$ cat src/rtl/attendant_panel.sv
// attendant_panel: latches seat calls, blinks an alert lamp and serves one call at a time
// in round-robin order under debounced accept (BTNU) and complete (BTND) buttons.
module attendant_panel #(
    parameter int N_SEATS         = 8,
    parameter int DEBOUNCE_CYCLES = 1_000_000,
    parameter int BLINK_HALF      = 25_000_000
) (
    input  logic                       CLK100MHZ,
    input  logic                       CPU_RESETN,
    input  logic [N_SEATS-1:0]         call_req,
    input  logic                       BTNU,
    input  logic                       BTND,
    output logic [N_SEATS-1:0]         pending,
    output logic                       serving_valid,
    output logic [$clog2(N_SEATS)-1:0] serving_seat,
    output logic                       alert_led,
    output logic                       busy_led
);
    localparam int SW = $clog2(N_SEATS);
    localparam int DW = $clog2(DEBOUNCE_CYCLES + 1);
    localparam int BW = $clog2(BLINK_HALF + 1);
    localparam logic [1:0] IDLE = 2'd0, ALERT = 2'd1, SERVING = 2'd2;

    logic [N_SEATS-1:0] req_s1, req_s2, req_s3, rise, fall, clr;
    logic [1:0] btn_s1, btn_s2, deb, deb_q, warm, state;
    logic [1:0][DW-1:0] cnt;
    logic [BW-1:0] blink;
    logic [SW-1:0] last, pick;
    logic acc, cmp;

    // edges are only trusted once req_s3 holds a real sample, so levels held across reset never latch
    assign rise = (warm == 2'd3) ? req_s2 & ~req_s3 : '0;
    assign fall = (warm == 2'd3) ? ~req_s2 & req_s3 : '0;
    assign acc = deb[0] & ~deb_q[0];
    assign cmp = deb[1] & ~deb_q[1];
    assign clr = (state == ALERT && acc && |pending) ? N_SEATS'(1) << pick : '0;
    assign serving_valid = state == SERVING;
    assign busy_led = state == SERVING;

    always_comb begin
        pick = last;
        for (int k = N_SEATS; k >= 1; k--)
            if (pending[SW'((int'(last) + k) % N_SEATS)]) pick = SW'((int'(last) + k) % N_SEATS);
    end

    always_ff @(posedge CLK100MHZ or negedge CPU_RESETN) begin
        if (!CPU_RESETN) begin
            req_s1 <= '0;
            req_s2 <= '0;
            req_s3 <= '0;
            btn_s1 <= '0;
            btn_s2 <= '0;
            deb    <= '0;
            deb_q  <= '0;
            cnt    <= '0;
            warm   <= '0;
        end else begin
            req_s1 <= call_req;
            req_s2 <= req_s1;
            req_s3 <= req_s2;
            btn_s1 <= {BTND, BTNU};
            btn_s2 <= btn_s1;
            deb_q  <= deb;
            warm   <= (warm == 2'd3) ? warm : warm + 2'd1;
            for (int i = 0; i < 2; i++)
                if (btn_s2[i] == deb[i]) cnt[i] <= '0;
                else if (cnt[i] == DW'(DEBOUNCE_CYCLES - 1)) begin
                    cnt[i] <= '0;
                    deb[i] <= btn_s2[i];
                end else cnt[i] <= cnt[i] + 1'b1;
        end
    end

    always_ff @(posedge CLK100MHZ or negedge CPU_RESETN) begin
        if (!CPU_RESETN) begin
            state        <= IDLE;
            pending      <= '0;
            serving_seat <= '0;
            last         <= SW'(N_SEATS - 1);
            alert_led    <= 1'b0;
            blink        <= '0;
        end else begin
            pending <= (pending & ~fall & ~clr) | rise;
            blink   <= '0;
            if (state == IDLE) begin
                if (|pending) begin
                    state     <= ALERT;
                    alert_led <= 1'b1;
                end
            end else if (state == ALERT) begin
                if (~|pending) begin
                    state     <= IDLE;
                    alert_led <= 1'b0;
                end else if (acc) begin
                    state        <= SERVING;
                    serving_seat <= pick;
                    last         <= pick;
                    alert_led    <= 1'b0;
                end else if (blink == BW'(BLINK_HALF - 1)) alert_led <= ~alert_led;
                else blink <= blink + 1'b1;
            end else if (cmp) begin
                state        <= |pending ? ALERT : IDLE;
                serving_seat <= '0;
                alert_led    <= |pending;
            end
        end
    end
endmodule

$ cat config.mk
export PLATFORM = ihp-sg13g2
export DESIGN_NAME = attendant_panel
export DESIGN_NICKNAME = d
export VERILOG_FILES = /design/src/rtl/attendant_panel.sv
export SDC_FILE = /design/constraint.sdc
export NUM_CORES = 1
export LEC_CHECK = 0
export BUFFER_PORTS_ARGS = -buffer_cell sg13g2_buf_2
export CELL_PAD_IN_SITES_DETAIL_PLACEMENT = 1
export CELL_PAD_IN_SITES_GLOBAL_PLACEMENT = 2
export CORE_ASPECT_RATIO = 0.5
export CORE_UTILIZATION = 29
export DETAILED_ROUTE_END_ITERATION = 16
export PLACE_DENSITY_LB_ADDON = 0.15
export SLEW_MARGIN = 20
export SYNTH_ARGS = -nofsm -noshare
export SYNTH_HDL_FRONTEND = slang
export SYNTH_SLANG_ARGS = --single-unit
$ cat constraint.sdc
create_clock -name CLK100MHZ -period 2.1 [get_ports CLK100MHZ]
set_input_delay 0.105 -clock CLK100MHZ [delete_from_list [all_inputs] [get_ports CLK100MHZ]]
set_output_delay 0.105 -clock CLK100MHZ [all_outputs]
set_load 0.03 [all_outputs]
==> results of run 1 <==
==> critical path, stage by stage (launching register included) <==
cell and delay (ns):
dfrbpq_1 0.28, buf_2 0.16, nor2b_1 0.19, nand3_1 0.15, a21o_1 0.14, a221oi_1 0.14, o21ai_1 0.16, xnor2_1 0.16
buf_2 0.16, nor4_1 0.06, nor4_1 0.15
==> sequential cells by signal, indices dropped and copies added, names as in the netlist <==
name          count
req_s1            8
deb_q             2
alert_led         1
deb               2
req_s2            8
serving_seat      3
state             2
cnt              40
btn_s1            2
req_s3            8
warm              2
blink            25
btn_s2            2
last              3
pending           8
==> worst max path at each step <==
| stage | slack [ns] | start | to |
|---|---|---|---|
| after global placement | 0.10 | last[2] | pending[3] |
| final | 0.20 | last[2] | pending[3] |
| after floorplan | 0.38 | cnt[20] | cnt[38] |
| after CTS | 0.11 | last[1] | pending[6] |
| after detailed placement | 0.12 | last[1] | pending[6] |
| after global routing | 0.0004 | last[2] | pending[0] |
==> where the power goes <==
part | switching, mW | internal [mW] | total, mW
Clock | 0.889 | 2.27 | 3.16
Sequential | 0.0632 | 3.10 | 3.16
Combinational | 0.247 | 0.174 | 0.421
==> per-layer routing <==
metal,up-vias,share of wire,GRT usage
Metal3,21,0.43,0.0802
Metal4,0,0.0041,0
Metal2,2062,0.56,0.130
Metal1,2359,-,-
Metal5,-,0,0
==> area by class of cell <==
type                            instances  area share
Inverter                               20     0.00851
Clock buffer                           49       0.118
Clock inverter                         12     0.00511
Timing Repair Buffer                   96      0.0687
Multi-Input combinational cell        421       0.356
Sequential cell                       116       0.444
==> logic make-up after synthesis <==
family / count (synthesis)
flops: 116
mux: 23
simple gates: 273
compound gates: 55
buf+inv: 61
xor+xnor: 70
==> stage by stage <==
stage	instances	power, mW	cell area, µm²	utilization	setup WS, ns
3_3_place_gp	640	3.59	11000	0.307	0.102
4_1_cts	711	6.80	12800	0.355	0.109
5_1_grt	714	6.98	12800	0.356	0.000436
6_report	714	6.74	12800	0.356	0.196
3_5_place_dp	640	3.59	11000	0.307	0.119
2_1_floorplan	598	3.43	10700	-	0.385
==> layout by cell type, fill, tap and decap left out <==
cell	netlist	final
inv_1	20	32
nor4_2	1	1
and4_1	11	11
a21o_1	11	11
nor2b_2	1	1
nand3_1	26	26
buf_1	21	47
o21ai_1	23	23
nand3b_1	9	9
nor3_1	9	9
nand2_1	34	34
mux2_1	19	19
nand4_1	9	9
a21oi_2	1	1
xnor2_1	38	38
and2_1	12	12
or2_1	7	7
nor2b_1	9	9
buf_2	14	37
a221oi_1	9	9
nand2b_1	7	7
a21oi_1	7	7
dfrbpq_1	116	116
nor4_1	30	30
a22oi_1	4	4
nor2_1	102	102
and3_1	4	4
xor2_1	32	32
dlygate4sd3_1	0	10
buf_4	2	1
buf_16	0	16
mux4_1	4	4
nor3_2	1	1
buf_8	4	34
nor2_2	1	1
==> timing repair <==
item,in CTS,in global routing
hold endpoints to repair,10,0
setup endpoints to repair,0,5
gates resized for setup,0,3
hold buffers,10,0
setup buffers,0,3
==> flow_metrics.tcl, run 1 <==
set metrics [dict create \
    outcome "finished with violations" \
    violations "fanout limit" \
    vdd_drop_max_uv 8400 \
    syn_nets 610 \
    synth_cells 598 \
    routed-wl-metal4_um 80 \
    r2r_slack_ns 0.20 \
    clkTransAtPathRegs_ns 0.03 \
    period_share 0.907 \
    wl_metal3_um 8430 \
    multi_input_area_mm2 0.00455 \
    synth-simple-area-share 0.227 \
    syn_avg_cell_area_um2 18.0 \
    worst_pin_slew_ns 0.332 \
    regArea_mm2 0.00568 \
    postRouteAntennaNets 0 \
    wl_metal2_um 10900 \
    critical_path_class "reg -> reg" \
    grt_pass1_wl_um 32100 \
    grt_max_degree 17 \
    synthesis.area_mm2 0.0107 \
    drt-initial-drc-count 201 \
    critical_path_arrival_ns 2.12 \
    synth_area_leaders "dfrbpq_1 (53%), nor2_1 (6.9%), xnor2_1 (5.1%), xor2_1 (4.3%), mux2_1 (3.2%)" \
    routedWlPerCell_um 27.2 \
    synth_top_area_share 0.529 \
    post-synth-top-count-cell "dfrbpq_1" \
    dieArea_mm2 0.0526 \
    drv_fanout 1 \
    taps 0 \
    finClkSkew_ns 0.00466 \
    ios 26 \
    setup_violations 0 \
    synth_mux_area_frac 0.0463 \
    coreArea_mm2 0.0359 \
    cts_tree "built" \
    port_buffers 25 \
    hold_viol 0 \
    finalNetCount 716 \
    cts.path.max_buffers 3 \
    power_leakage_nw 1470 \
    cellPowerDensity_mw_per_mm2 527 \
    numCtsBuffers 49 \
    start_util 0.299 \
    synthFlopType "dfrbpq_1" \
    synth_xor_xnor_area_share 0.0946 \
    ys_ff_latch 116 \
    fin_crit_ns 1.90 \
    antenna_found_initial 0 \
    r2r_start "last[2]" \
    path_max_fanout 7 \
    rows 35 \
    fmax_mhz 525 \
    r2r_cells 10 \
    area.growth.synth_to_final_pct 19.0 \
    endpoint_kind "register" \
    place_congestion 0.439 \
    overflow 0 \
    seq_area_frac_synth 0.529 \
    dieWidth_um 307 \
    vias_per_cell 6.22 \
    die_h_um 171 \
    yosys_warnings 1 \
    grt_pass1_vias 4882 \
    h-tree-depth 5 \
    synth-compound-area-share 0.0559 \
    slew_viol_final 0 \
    hold_path.class "in -> async" \
    rsz0062_at_grt "false" \
    wl_um 19400 \
    place_hpwl_um 14100 \
    r2r-end "pending[3]" \
    clock_latency_ns 0.36 \
    firstDrtPassIters 4 \
    fin_setup_tns_ns 0 \
    cts_sinks 116 \
    maxCapViolations 0 \
    startpoint_type "register" \
    synth_comb_area_leader "simple AND/OR/NAND/NOR gates" \
    synth_cell_type_count 33 \
    grt_use_total 0.0512 \
    num_vias 4442 \
    relSlewSlack 0.868 \
    cts_root_buf "buf_8" \
    diodes 0 \
    hold_slack_ns 0.142 \
    nFillCells 2460 \
    synth_top_cell_by_area "dfrbpq_1" \
    synthTopCellsByCount "dfrbpq_1 (116), nor2_1 (102), xnor2_1 (38)" \
    drc 0 \
    cp.required_ns 2.32 \
    drive_gt1_frac 0.130 \
]
Note: power is estimated with default switching activity, not from simulation.
==> inputs of run 2 (changes only) <==
--- a/config.mk
+++ b/config.mk
@@ -7,3 +7,4 @@
 export LEC_CHECK = 0
-export BUFFER_PORTS_ARGS = -buffer_cell sg13g2_buf_2
+export BUFFER_PORTS_ARGS = -buffer_cell sg13g2_buf_1
+export CAP_MARGIN = 40
 export CELL_PAD_IN_SITES_DETAIL_PLACEMENT = 1
--- a/constraint.sdc
+++ b/constraint.sdc
@@ -3,2 +3,2 @@
 set_output_delay 0.105 -clock CLK100MHZ [all_outputs]
-set_load 0.03 [all_outputs]
+set_load 0.05 [all_outputs]
==> flow_metrics.tcl, run 2 (synthesized netlist as in run 1, its figures left out) <==
set metrics [dict create \
    grt_use_total 0.0508 \
    critPathCapture "pending[3]" \
    hold_viol 0 \
    switching_share 0.179 \
    period_share 0.891 \
    endpoint_kind "register" \
    slew_viol_final 0 \
    place_congestion 0.443 \
    multi_input_area_mm2 0.00455 \
    antenna_found_initial 0 \
    drt-initial-drc-count 190 \
    rsz0062_at_grt "false" \
    fin_crit_ns 1.87 \
    diodes 0 \
    grt_pass1_wl_um 31800 \
    nFillCells 2468 \
    vias_per_cell 6.14 \
    worst-path-buf-inv 3 \
    h-tree-depth 5 \
    clkTransAtPathRegs_ns 0.03 \
    slowest_delay_ns 0.20 \
    start_util 0.299 \
    wl_um 19100 \
    violations "fanout limit" \
    power_leakage_nw 1470 \
    routedWlPerCell_um 26.6 \
    power_mw 6.74 \
    cp.depth 11 \
    num_vias 4398 \
    p_switching_mw 1.21 \
    finalNetCount 718 \
    cts_root_buf "buf_8" \
    postRouteAntennaNets 0 \
    setup_violations 0 \
    worst_pin_slew_ns 0.321 \
    drc 0 \
    path_cells "buf_2, buf_1, mux4_1, mux2_1, a21o_1, mux2_1, a21oi_2, xnor2_1, buf_4, nor4_1, nor4_1" \
    p_int_mw 5.53 \
    layout.cells.non_filler 716 \
    cellPowerDensity_mw_per_mm2 528 \
    wl_metal3_um 8310 \
    ios 26 \
    drive_gt1_frac 0.0936 \
    startpoint_type "register" \
    regMostFlops "cnt" \
    numCtsBuffers 49 \
    clkPwrFrac 0.467 \
    dieWidth_um 307 \
    critical_path_class "reg -> reg" \
    die_h_um 171 \
    cp.required_ns 2.33 \
    routed-wl-metal4_um 118 \
    crit_start "last[1]" \
    fmax_mhz 534 \
    pwr-share-comb 0.064 \
    cts.path.max_buffers 3 \
    path_max_fanout 7 \
    critical_path_arrival_ns 2.10 \
    cts_tree "built" \
    drv_fanout 1 \
    r2r-end "pending[3]" \
    outcome "finished with violations" \
    largest_reg_flops 40 \
    numPlacedInstances 645 \
    fin_setup_tns_ns 0 \
    firstDrtPassIters 4 \
    maxCapViolations 0 \
    top_regs "cnt: 40 flops, blink: 25 flops" \
    place_hpwl_um 13900 \
    final_util 0.355 \
    wl_metal2_um 10600 \
    pwr-share-seq 0.470 \
    coreArea_mm2 0.0359 \
    grt_pass1_vias 4874 \
    dieArea_mm2 0.0526 \
    final_cell_mix "dfrbpq_1 (116), nor2_1 (102), buf_1 (76)" \
    post-place-ws_ns 0.185 \
    finClkSkew_ns 0.00712 \
    overflow 0 \
    r2r_start "last[1]" \
    r2r_slack_ns 0.23 \
    taps 0 \
    clock_latency_ns 0.36 \
    grt_max_degree 17 \
    vdd_drop_max_uv 6440 \
    setup_slack_ns 0.229 \
    rows 35 \
    cpMaxStageDelayCell "mux4_1" \
    crit_family "buffers and inverters" \
    layout_commonest_cell "dfrbpq_1" \
    r2r_cells 11 \
    hold_path.class "in -> async" \
    relSlewSlack 0.872 \
    area.growth.synth_to_final_pct 18.8 \
    cts_sinks 116 \
    port_buffers 25 \
    regArea_mm2 0.00568 \
]
run 2: changes by cell type in the layout (fill, tap and decap cells not counted):
cell / previous run / this run
buf_2: 37 / 8
inv_2: 0 / 1
inv_1: 32 / 31
buf_4: 1 / 3
buf_1: 47 / 76
run 2: area by class of cell:
cell class                 instances  share of cell area
multi-input combinational        421               0.356
clock buffer                      49               0.118
sequential                       116               0.445
inverter                          20             0.00867
clock inverter                    12             0.00512
timing repair buffer              98              0.0670
run 2: what timing repair did:
| item | in CTS | in global routing |
|---|---|---|
| setup buffers | 0 | 0 |
| resized for setup | 0 | 3 |
| hold buffers | 10 | 0 |
| endpoints found under the setup margin | 0 | 4 |
| hold endpoints to repair | 10 | 0 |
run 2: per-layer routing:
| metal | global-route usage | up-vias | part of all wire |
|---|---|---|---|
| Metal1 | - | 2368 | - |
| Metal2 | 0.128 | 2010 | 0.56 |
| Metal3 | 0.0804 | 20 | 0.44 |
| Metal4 | 0 | 0 | 0.0062 |
| Metal5 | 0 | - | 0 |
run 2: how the worst min path moves through the flow:
stage | end | cells past startpoint
after CTS | cnt[31] | 1
after floorplan | btn_s1[0] | 0
after global placement | req_s2[2] | 0
after global routing | cnt[31] | 1
final | cnt[31] | 1
after detailed placement | req_s2[4] | 0
run 2: power groups by stage:
| stage | registers, mW | clock network [mW] | logic [mW] |
|---|---|---|---|
| after floorplan | 3.20 | 0 | 0.248 |
| after global placement | 3.19 | 0 | 0.426 |
| after detailed placement | 3.19 | 0 | 0.426 |
| after CTS | 3.17 | 3.20 | 0.438 |
| after global routing | 3.17 | 3.33 | 0.484 |
| final | 3.16 | 3.15 | 0.429 |
run 2: per-stage QoR:
stage | cell area, µm² | hold WS [ns]
CTS | 12800 | 0.0778
floorplan | 10700 | 0.137
global route | 12800 | 0.0822
finish | 12800 | 0.0713
detailed placement | 11000 | 0.185
global placement | 11000 | 0.184
==> inputs of run 3 (changes only) <==
- PLACE_DENSITY: default -> 0.63
- PLACE_DENSITY_LB_ADDON: 0.15 -> default
==> flow_metrics.tcl, run 3 (synthesized netlist as in run 1, its figures left out) <==
set metrics [dict create \
    grt_pass1_wl_um 31700 \
    dieWidth_um 307 \
    cts_tree "built" \
    power_mw 6.73 \
    post-cts-setup-buffer-count 0 \
    critical_path_arrival_ns 2.15 \
    taps 0 \
    h-tree-depth 5 \
    clock_latency_ns 0.36 \
    postRouteAntennaNets 0 \
    wl_metal2_um 11200 \
    critical_path_class "reg -> reg" \
    nFillCells 2474 \
    path_cells "buf_2, buf_1, nor2b_1, a221oi_1, a21o_1, a221oi_1, o21ai_1, xnor2_1, buf_1, nor4_1, nor4_1" \
    hold_slack_ns 0.190 \
    routedWlPerCell_um 26.8 \
    hold_viol 0 \
    cp.required_ns 2.32 \
    wl_um 19100 \
    violations "fanout limit" \
    power_leakage_nw 1470 \
    routed-wl-metal4_um 69 \
    coreArea_mm2 0.0359 \
    relSlewSlack 0.870 \
    fmax_mhz 519 \
    drive_gt1_frac 0.0912 \
    regArea_mm2 0.00568 \
    endpoint_kind "register" \
    cts.path.max_buffers 3 \
    cpMaxStageDelayCell "o21ai_1" \
    cts_root_buf "buf_8" \
    rsz0062_at_grt "false" \
    outcome "finished with violations" \
    wl_metal3_um 7810 \
    area.growth.synth_to_final_pct 18.3 \
    place_congestion 0.440 \
    grt_use_total 0.0503 \
    slew_viol_final 0 \
    regMostFlops "cnt" \
    antenna_found_initial 0 \
    top_regs "cnt: 40 flops, blink: 25 flops" \
    cts_sinks 116 \
    drv_fanout 1 \
    place_area_mm2 0.0110 \
    rows 35 \
    vias_per_cell 6.23 \
    final_util 0.354 \
    worst-path-buf-inv 3 \
    port_buffers 25 \
    cellPowerDensity_mw_per_mm2 530 \
    finalNetCount 715 \
    diodes 0 \
    vdd_drop_max_uv 9190 \
    stdcell_area_mm2 0.0127 \
    multi_input_area_mm2 0.00455 \
    layout_commonest_cell "dfrbpq_1" \
    drc 0 \
    hold_path.class "reg -> reg" \
    slowest_delay_ns 0.22 \
    dieArea_mm2 0.0526 \
    overflow 0 \
    period_share 0.917 \
    drt-initial-drc-count 170 \
    startpoint_type "register" \
    maxCapViolations 0 \
    place_hpwl_um 13800 \
    ios 26 \
    path_max_fanout 7 \
    grt_max_degree 17 \
    largest_reg_flops 40 \
    num_vias 4442 \
    start_util 0.299 \
    crit_family "compound AO/OA/AOI/OAI gates" \
    setup_violations 0 \
    fin_setup_tns_ns 0 \
    clkTransAtPathRegs_ns 0.02 \
    grt_pass1_vias 4926 \
    finClkSkew_ns 0.00632 \
    final_cell_mix "dfrbpq_1 (116), nor2_1 (102), buf_1 (74)" \
    worst_pin_slew_ns 0.326 \
    die_h_um 171 \
    fin_crit_ns 1.93 \
    firstDrtPassIters 4 \
    numCtsBuffers 49 \
]
## run 3: cell types whose count changed in the layout (fill, tap and decap cells not counted), sizes merged
cell and change:
buf -3
## run 3: through the flow
step / instances / worst slack [ns]
after global placement: 642 / 0.224
after global routing: 713 / 0.0116
after floorplan: 598 / 0.380
after detailed placement: 642 / 0.173
after CTS: 713 / 0.155
final: 713 / 0.175
## run 3: path summary, 6_finish.rpt
check,startpoint,slack (ns),to,cells after the start
worst max-delay path,last[1],0.17,pending[3],11
worst min-delay path,req_s1[1],0.19,req_s2[1],0
worst max register to register,last[1],0.17,pending[3],11
worst min register to register,req_s1[1],0.19,req_s2[1],0
max in group asynchronous,CPU_RESETN,1.40,last[0],4
min in group asynchronous,CPU_RESETN,0.21,blink[13],2
## run 3: cell type report
type	instances	area share
clock buffer	49	0.118
sequential	116	0.447
clock inverter	12	0.00514
timing repair buffer	95	0.0630
multi-input combinational	421	0.358
inverter	20	0.00857
## run 3: power breakdown
part / total [mW] / switching (mW) / internal [mW]
logic: 0.421 / 0.259 / 0.162
registers: 3.16 / 0.0664 / 3.10
clock network: 3.14 / 0.875 / 2.27
total: 6.73 / 1.20 / 5.53
## run 3: layer usage
metal | up-vias | track usage | share of wire
Metal2 | 2052 | 0.132 | 0.59
Metal5 | - | 0 | 0.00079
Metal3 | 29 | 0.0753 | 0.41
Metal1 | 2358 | - | -
Metal4 | 3 | 0 | 0.0036
## run 3: what timing repair did
item	in CTS	in global routing
resized for setup	0	2
setup endpoints to repair	0	4
hold buffers	10	0
hold endpoints to repair	10	0
